## src/rtl/mem_write_port.sv

```systemverilog
// ============================================================================
// Module   : mem_write_port
// Purpose  : Byte-masked write port and sequential clear engine for a shared array.
// Revision : 1.0
// ============================================================================
`default_nettype none

module mem_write_port #(
    parameter int DATA_WIDTH = 16,
    parameter int ADDR_WIDTH = 5,
    parameter int CNT_WIDTH  = 16
) (
    input  logic                    clk,
    input  logic                    rst,
    input  logic                    wr_valid,
    output logic                    wr_ready,
    input  logic [ADDR_WIDTH-1:0]   wr_addr,
    input  logic [DATA_WIDTH-1:0]   wr_data,
    input  logic [DATA_WIDTH/8-1:0] wr_mask,
    input  logic                    clr_start,
    input  logic [DATA_WIDTH-1:0]   clr_value,
    output logic                    busy,
    output logic                    clr_done,
    output logic [CNT_WIDTH-1:0]    wr_count,
    input  logic [ADDR_WIDTH-1:0]   rd_addr,
    output logic [DATA_WIDTH-1:0]   rd_data
);

    localparam int c_DEPTH = 2**ADDR_WIDTH;
    localparam int c_LANES = DATA_WIDTH/8;

    typedef enum logic [0:0] {
        ST_IDLE  = 1'b0,
        ST_CLEAR = 1'b1
    } state_t;

    state_t                  r_state;
    logic [ADDR_WIDTH-1:0]   r_ptr;
    logic [DATA_WIDTH-1:0]   r_fill;
    logic                    r_busy;
    logic                    r_done;
    logic [CNT_WIDTH-1:0]    r_count;
    logic [DATA_WIDTH-1:0]   r_mem [c_DEPTH];

    logic                    w_wr_fire;

    assign wr_ready  = ~r_busy;
    assign w_wr_fire = wr_valid & ~r_busy;
    assign busy      = r_busy;
    assign clr_done  = r_done;
    assign wr_count  = r_count;
    assign rd_data   = r_mem[rd_addr];

    always_ff @(posedge clk) begin
        if (rst) begin
            r_state <= ST_IDLE;
            r_ptr   <= '0;
            r_fill  <= '0;
            r_busy  <= 1'b0;
            r_done  <= 1'b0;
            r_count <= '0;
        end else begin
            r_done <= 1'b0;
            if (w_wr_fire && (r_count != {CNT_WIDTH{1'b1}})) begin
                r_count <= r_count + 1'b1;
            end
            case (r_state)
                ST_IDLE: begin
                    if (clr_start) begin
                        r_state <= ST_CLEAR;
                        r_busy  <= 1'b1;
                        r_ptr   <= '0;
                        r_fill  <= clr_value;
                    end
                end
                ST_CLEAR: begin
                    r_ptr <= r_ptr + 1'b1;
                    if (r_ptr == {ADDR_WIDTH{1'b1}}) begin
                        r_state <= ST_IDLE;
                        r_busy  <= 1'b0;
                        r_done  <= 1'b1;
                        r_ptr   <= '0;
                    end
                end
                default: begin
                    r_state <= ST_IDLE;
                    r_busy  <= 1'b0;
                end
            endcase
        end
    end

    // Array has no reset; a reset edge suppresses both clear and host writes.
    always_ff @(posedge clk) begin
        if (!rst) begin
            if (r_state == ST_CLEAR) begin
                r_mem[r_ptr] <= r_fill;
            end else if (w_wr_fire) begin
                for (int i = 0; i < c_LANES; i++) begin
                    if (wr_mask[i]) begin
                        r_mem[wr_addr][8*i +: 8] <= wr_data[8*i +: 8];
                    end
                end
            end
        end
    end

endmodule

`default_nettype wire

```

## config.mk

```make
export PLATFORM = asap7
export DESIGN_NAME = mem_write_port
export DESIGN_NICKNAME = d
export VERILOG_FILES = /design/src/rtl/mem_write_port.sv
export SDC_FILE = /design/constraint.sdc
export NUM_CORES = 1
export LEC_CHECK = 0
export BUFFER_PORTS_ARGS = -buffer_cell BUFx2_ASAP7_75t_R
export CAP_MARGIN = 25
export CORE_MARGIN = 1.2
export CORE_UTILIZATION = 56
export CORNER = TC
export CTS_BUF_LIST = BUFx16f_ASAP7_75t_R
export DETAILED_ROUTE_END_ITERATION = 6
export HOLD_SLACK_MARGIN = 6.0
export PLACE_DENSITY = 0.78
export SYNTH_ARGS = -nofsm -noshare
export SYNTH_HDL_FRONTEND = slang
export SYNTH_SLANG_ARGS = --single-unit
```

## constraint.sdc

```tcl
# times in ps, capacitances in fF
create_clock -name clk -period 310 [get_ports clk]
set_clock_uncertainty 15 [all_clocks]
set_input_delay 15.5 -clock clk [delete_from_list [all_inputs] [get_ports clk]]
set_output_delay 15.5 -clock clk [all_outputs]
set_load 0.5 [all_outputs]
```

After elaboration in Yosys (flattened, before gate mapping):

Memories as Yosys holds them, arrays and structs flattened.
Cells that the tools add are included.
Widths: inputs -> output; s select.

* register bits after elaboration: 40
* memory bits (writable): 512
* input port bits: 48
* word-level logic and storage cells: 47
* memories: 1

Memory list
* r_mem: words 32, bits a word 16, rd ports 1, clocked after memory_dff 0, wr ports 1, RTL line 43 `logic [DATA_WIDTH-1:0] r_mem [c_DEPTH];`

* add/sub/neg operators: 2
* equality and inequality tests: 4
* muxes and demuxes: 26
* bitwise operators: 3
* reduce and logical (&&, ||, !) cells: 5

Operators by type and width (number)
* $mux 1: 18
* $add 16x1->16 const B: 1
* $mux 16: 1
* $ne 16x16->1 const B: 1
* $reduce_or 16->1: 1
* $mux 5: 3
* $pmux 5 s2: 1
* $add 5x1->5 const B: 1
* $eq 5x5->1 const B: 1
* $pmux 1 s2: 2
* $reduce_and 2->1: 2
* $mux 2: 1
* $ne 2x1->1 const B: 1
* $ne 2x2->1 const B: 1
* $not 1->1: 2
* $reduce_or 2->1: 1
* $and 1x1->1: 1
* $logic_and 1x1->1: 1

Longest topological paths before layout:

Gate-level depths: netlist (run 1).

* depth in word-level cells: 8
* mapped depth: 8
* mapped depth without buffers: 5

Worst setup path after synthesis (run 1):

No wires, ideal clock.

* path kind: flip-flop to flip-flop
* start point: register r_busy (netlist: busy)
* end point: memory r_mem[10][5]
* arrival time: 308.9 ps
* setup slack: -35.2 ps
* stages on the path, launching flop included: 9
* buffers on the path: 3
* clock period less this slack: 345.2 ps
* cells stage by stage: DFFHQNx1 > NAND2x1 > OR4x1 > BUFx3 > BUFx6f > AOI22x1 > NOR2x2 > BUFx4f > AOI22x1

* longest elaborated chain between the ends: 8
* elaborated cells on any way between the ends: 14
* classes of those cells: mux (11); bitwise (2); reduce/logical (1)

RTL lines
* start: declaration: RTL line 40 `logic r_busy;`
* start signal: assignment: RTL line 59 `r_busy <= 1'b0;`
* start signal: assignment: RTL line 71 `r_busy <= 1'b1;`
* start signal: assignment: RTL line 80 `r_busy <= 1'b0;`
* $not 1->1 *: RTL line 48 `assign w_wr_fire = wr_valid & ~r_busy;`
* $and 1x1->1 *: RTL line 48
* $mux 1: RTL line 98 `end else if (w_wr_fire) begin`
* $mux 1: RTL line 96 `if (r_state == ST_CLEAR) begin`
* $mux 1: RTL line 95 `if (!rst) begin`
* $mux 1 (not written as such): RTL line 101 `r_mem[wr_addr][8*i +: 8] <= wr_data[8*i +: 8];`
* $reduce_or 16->1 (no source line)
* $mux 16 (no source line), or another cell as far along
* end: declaration: RTL line 43

Every way passes the cells marked *; elsewhere a longest branch is shown, timed or not.

Worst setup path after layout (run 1):

* start point: register r_busy (netlist: busy)
* end point: memory r_mem[26][14]

The elaborated chain is that of the path after synthesis.

==> flow_summary.toml, run 1 <==
[run_status]
status = "complete, but fails checks"
violations = "setup timing"

[worst_setup_path]
crit_chain = "NAND2x1 -> OR4x1 -> BUFx6f -> OR4x2 -> AO221x1 -> BUFx6f -> AOI22x1"
worstPathMaxFanout = 14
crit_path_end_kind = "flip-flop"
cp_data_required_time_ps = 360
critPathSlowestCell = "OR4x2"
cp_common_cell = "BUFx6f"
arrival_ps = 387
cp_slowest_stage_delay_ps = 62
path_class = "reg2reg"
start_kind = "flip-flop"

[power_and_ir_drop]
p_seq_share_pct = 51.9
cellLeakagePower_nw = 444
p_per_area_nw_per_um2 = 11400
internal-power_w = 0.00362
p_switching_w = 0.00131
p_comb_share_pct = 15.2
total_power_w = 0.00492
p_sw_share_pct = 26.5
ir_drop_uv = 5640
clock_power_share_pct = 32.9

[cts]
cts-buffers-inserted = 30
cts_root_buffer = "BUFx16f"
clock_sinks = 552
clk_latency_ps = 84
cts_buffer_depth = 3
clkTransAtPathRegs_ps = 17
h-tree-depth = 1
cts_tree = "built"

[finish]
nNetsFinal = 2884
fin_util_pct = 65.4
final_common_cell = "DFFHQNx1"
area_growth_pct = 15.3
final_cell_mix = "552 x DFFHQNx1, 517 x AOI22x1, 510 x NAND2x1, 188 x BUFx3, 168 x BUFx6f"
antenna_cells = 0
drive_gt1_share_pct = 34.3
fillers = 2915
fin_area_um2 = 433

[flow_run]
max-cap-violations = 0

[place]
routabilityCongestion = 0.612
dpl.hpwl_um = 6670
io_buffers = 82
dpl-instance-area_um2 = 398

[yosys]
synth_cell_type_count = 28
synth_area_um2 = 376
synth_top_area_share_pct = 42.9
ys_seq_elements = 552
synthCells = 2555
synth_top_cell_by_area = "DFFHQNx1"
synthTopCellsByArea = "DFFHQNx1 43%, AOI22x1 20%, NAND2x1 12%, AO33x2 4.4%, BUFx2 4.2%"
postSynthAreaPerCell_um2 = 0.147
ys_warn_count = 1
synth_seq_area_share_pct = 42.9
synth_fp_nets = 2603

[min_path]
hold_class = "in2reg"

[global_routing]
grt_usage_pct = 14.6
grt_pass1_vias = 25100
grt_max_degree = 48
grt_pass1_wl_um = 14800
overflow = 0

[routing]
drtIter0Drc = 950
via_per_inst = 9.18
remaining_drc_errors = 0
drt_wl_total_um = 10100
post_drt_wl_per_cell_um = 3.26
vias = 28400
ant_nets = 0
firstDrtPassIters = 5

[floorplanning]
die_h_um = 28.3
io_pins = 83
start_util_pct = 56.7
rows = 95
core_area_um2 = 662
die_area_um2 = 801
die_w_um = 28.3

[timing]
period_share_pct = 109
worst_pin_slew_ps = 173
max_slew_margin_pct = 46.0
max_freq_ghz = 2.97
setup_viol = 528
hold_viol_final = 0
fin_ws_ps = -26.8
finalMaxSlewViolations = 0
min_period_ps = 337
rsz0062_at_grt = "true"
-- worst max-delay path, delay by kind of cell (launching register included) --
| family | cells | cell delay, ps |
|---|---|---|
| AND/OR/NAND/NOR | 3 | 122 |
| AO/OA/AOI/OAI | 2 | 58 |
| flip-flops | 1 | 61 |
| buffers and inverters | 2 | 53 |
-- sequential cells by signal, summed over array words and instances (netlist names) --
name and count:
r_mem 512, r_fill 16, wr_count 16, r_ptr 5, busy 1, clr_done 1, r_state 1
-- metrics by stage --
stage,TNS (ps),hold slack (ps),setup WS (ps),instances
6_report,-9405,12.5,-26.8,3097
5_1_grt,-12069,10.9,-30.1,3097
4_1_cts,-7491,7.56,-22.5,3048
3_5_place_dp,-11599,21.7,-30.8,2833
3_3_place_gp,-10167,20.9,-28.2,2833
2_1_floorplan,-10554,9.96,-29.1,2555
-- repair_timing --
item / 4_1_cts / 5_1_grt
hold endpoints to repair: 37 / 0
pin swaps: 93 / 42
gates cloned: 4 / 0
endpoints found under the setup margin: 528 / 528
setup buffers: 80 / 49
hold buffers: 76 / 0
resized for setup: 67 / 12
-- worst paths after layout --
path,from,endpoint,slack (ps),cells after the start
max reg2reg,busy,r_mem[26][14],-27,7
min,clr_start,r_ptr[4],13,7
max,busy,r_mem[26][14],-27,7
min reg2reg,r_mem[28][8],r_mem[28][8],38,1
-- power groups by stage --
stage	clock (W)	combinational (W)	sequential (W)
2_1_floorplan	0	0.000518	0.00262
3_3_place_gp	0	0.000655	0.00263
3_5_place_dp	0	0.000662	0.00263
4_1_cts	0.00161	0.000719	0.00256
5_1_grt	0.00167	0.000775	0.00256
6_report	0.00162	0.000750	0.00255
-- Yosys cell counts --
master    instances
OA21x2          153
INVx1            78
BUFx2           218
DFFHQNx1        552
BUFx6f            1
AND5x1           18
BUFx3            52
OR2x2             8
OA211x2          45
OR5x1             4
AND4x1            8
NOR3x1            2
NOR2x1            8
NAND2x1         510
AOI22x1         517
OAI21x1           4
AO221x1          48
AND3x1           18
AND2x2           54
AO33x2          113
OR3x1            30
OR4x1            43
AND4x2            7
XNOR2x2           3
NOR2x2            8
AO21x1           42
AOI21x1           5
BUFx4f            6
-- final cells by class --
type / instances / area, um^2 / share of cell area [%]
Multi-Input combinational cell: 1648 / 192 / 44.2
Sequential cell: 552 / 161 / 37.2
Timing Repair Buffer: 526 / 56.5 / 13.0
Clock buffer: 37 / 11.9 / 2.74
Tap cell: 238 / 6.94 / 1.60
Inverter: 78 / 3.46 / 0.798
Clock inverter: 18 / 1.81 / 0.417
-- cells by family (layout without fill, tap and decap cells) --
group / after synthesis / in the layout / synth area share, %
buf+inv: 355 / 659 / 6.58
flops: 552 / 552 / 42.9
compound gates: 927 / 927 / 33.1
xor+xnor: 3 / 3 / 0.128
simple gates: 718 / 718 / 17.3
-- layer usage --
layer | up-vias | global-route usage (%) | wire [um]
M6 | 0 | 0 | 0
M4 | 206 | 4.22 | 1680
M7 | - | 0 | 0
M1 | 10000 | - | -
M2 | 15500 | 34.3 | 3240
M3 | 2640 | 30.0 | 4930
M5 | 0 | 2.57 | 249
Note: power is estimated with default switching activity, not from simulation.
==> run 2, diff against run 1 <==
CORE_UTILIZATION = 30   (was 56)
PLACE_DENSITY = default   (was 0.78)
SETUP_SLACK_MARGIN = 20.0   (was default)
TNS_END_PERCENT = 5   (was default)
==> run 2 against run 1 <==
Maximum frequency shrank 0.65%. The flow still finishes with violations (setup timing). Clock power about the same. Critical path type unchanged. Sequential share of layout area shrank 0.11 points.
==> flow_summary.toml, run 2 (synthesized netlist as in run 1, its figures left out) <==
[run_status]
status = "complete, but fails checks"
violations = "setup timing"

[timing]
period_share_pct = 109
hold_viol_final = 0
fin_setup_tns_ps = -9410
rsz0062_at_grt = "true"
max_slew_margin_pct = 70.7
min_period_ps = 339
setup_viol = 511
worst_pin_slew_ps = 93.8
fin_ws_ps = -29.0
max_freq_ghz = 2.95
finalMaxSlewViolations = 0

[min_path]
hold_class = "in2reg"

[cts]
cts_tree = "built"
h-tree-depth = 1
clkTransAtPathRegs_ps = 19
clk_latency_ps = 87
clock_sinks = 552
cts_root_buffer = "BUFx16f"
cts-buffers-inserted = 31
cts_buffer_depth = 3

[routing]
firstDrtPassIters = 5
vias = 27500
drtIter0Drc = 692
via_per_inst = 8.68
ant_nets = 0
remaining_drc_errors = 0
drt_wl_total_um = 10500
post_drt_wl_per_cell_um = 3.29

[place]
placed_cells = 2935
dpl.hpwl_um = 7000
routabilityCongestion = 0.572
dpl-instance-area_um2 = 403
io_buffers = 82

[floorplanning]
die_h_um = 37.8
io_pins = 83
rows = 130
die_w_um = 37.8
start_util_pct = 30.3
core_area_um2 = 1240
die_area_um2 = 1430

[worst_setup_path]
rr_worst_depth = 8
cp_data_required_time_ps = 358
crit_path_end_kind = "flip-flop"
r2r-start = "busy"
r2r_end = "r_mem[22][12]"
endpoint = "r_mem[22][12]"
path_class = "reg2reg"
crit_start = "busy"
start_kind = "flip-flop"
worstPathMaxFanout = 22
rrSetupSlack_ps = -29
arrival_ps = 387

[global_routing]
grt_max_degree = 53
grt_pass1_vias = 23800
grt_pass1_wl_um = 15000
overflow = 0
grt_usage_pct = 8.42

[power_and_ir_drop]
p_per_area_nw_per_um2 = 11400
ir_drop_uv = 6030
cellLeakagePower_nw = 438
total_power_w = 0.00496

[finish]
seqCellArea_um2 = 161
final_cells = 3172
multi_input_area_um2 = 191
final_cell_mix = "552 x DFFHQNx1, 517 x AOI22x1, 510 x NAND2x1, 174 x BUFx3, 167 x BUFx6f"
drive_gt1_share_pct = 34.1
fin_area_um2 = 434
largest-register = "r_mem"
fillers = 5516
area_growth_pct = 15.7
final_common_cell = "DFFHQNx1"
largest_register_ffs = 512
nNetsFinal = 2872
antenna_cells = 0

[flow_run]
max-cap-violations = 0
-- run 2: cell count changes in the layout (fill, tap and decap cells not counted), sizes merged --
cell / before / now
CKINVDC: 2 / 1
INV: 94 / 96
BUF: 563 / 549
-- run 2: what timing repair did --
item	CTS	global route
cloned	2	1
pin swaps	273	129
setup buffers	58	36
hold endpoints to repair	33	0
hold buffers	85	0
resized for setup	64	21
endpoints found under the setup margin	530	531
-- run 2: where the power goes --
group	leakage [nW]	switching [W]	internal, W
Combinational	299	0.000397	0.000408
Sequential	119	0.000141	0.00241
Clock	20.1	0.000785	0.000822
-- run 2: how the worst min path moves through the flow --
| stage | startpoint | end | slack (ps) | depth (start not counted) |
|---|---|---|---|---|
| global placement | rst | wr_count[15] | 20 | 2 |
| CTS | clr_value[9] | r_fill[9] | 6 | 6 |
| finish | clr_value[1] | r_fill[1] | 15 | 6 |
| global route | clr_value[1] | r_fill[1] | 12 | 6 |
| detailed placement | rst | wr_count[15] | 20 | 2 |
| floorplan | clr_start | r_state | 10 | 2 |
-- run 2: metrics by stage --
step	hold slack, ps	utilization (%)	setup slack [ps]
final	15.3	35.0	-29.0
after global routing	12.4	35.0	-36.4
after CTS	6.05	34.7	-34.3
after detailed placement	20.2	32.5	-19.5
after global placement	20.0	32.5	-21.9
after floorplan	9.96	-	-29.2
-- run 2: layer usage --
metal | GRT usage (%) | wire (um) | vias to the layer above
M1 | - | - | 10000
M2 | 20.9 | 4210 | 15600
M3 | 16.7 | 4960 | 1817
M4 | 2.41 | 1150 | 131
M5 | 0.869 | 131 | 0
M6 | 0 | 0 | 0
M7 | 0 | 0 | -
-- run 2: area by class of cell --
| cell class | count | share of cell area [%] |
|---|---|---|
| Tap cell | 326 | 2.19 |
| Inverter | 78 | 0.795 |
| Clock inverter | 19 | 0.386 |
| Multi-Input combinational cell | 1648 | 44.0 |
| Timing Repair Buffer | 513 | 12.9 |
| Clock buffer | 36 | 2.66 |
| Sequential cell | 552 | 37.1 |
-- run 2: critical path: stages, from the launching register on --
cell and delay, ps:
DFFHQNx1 61, NAND2x1 15, OR4x1 40, BUFx6f 27
AOI22x1 22, BUFx6f 26, NOR2x2 25, BUFx24 38
AOI22x1 24
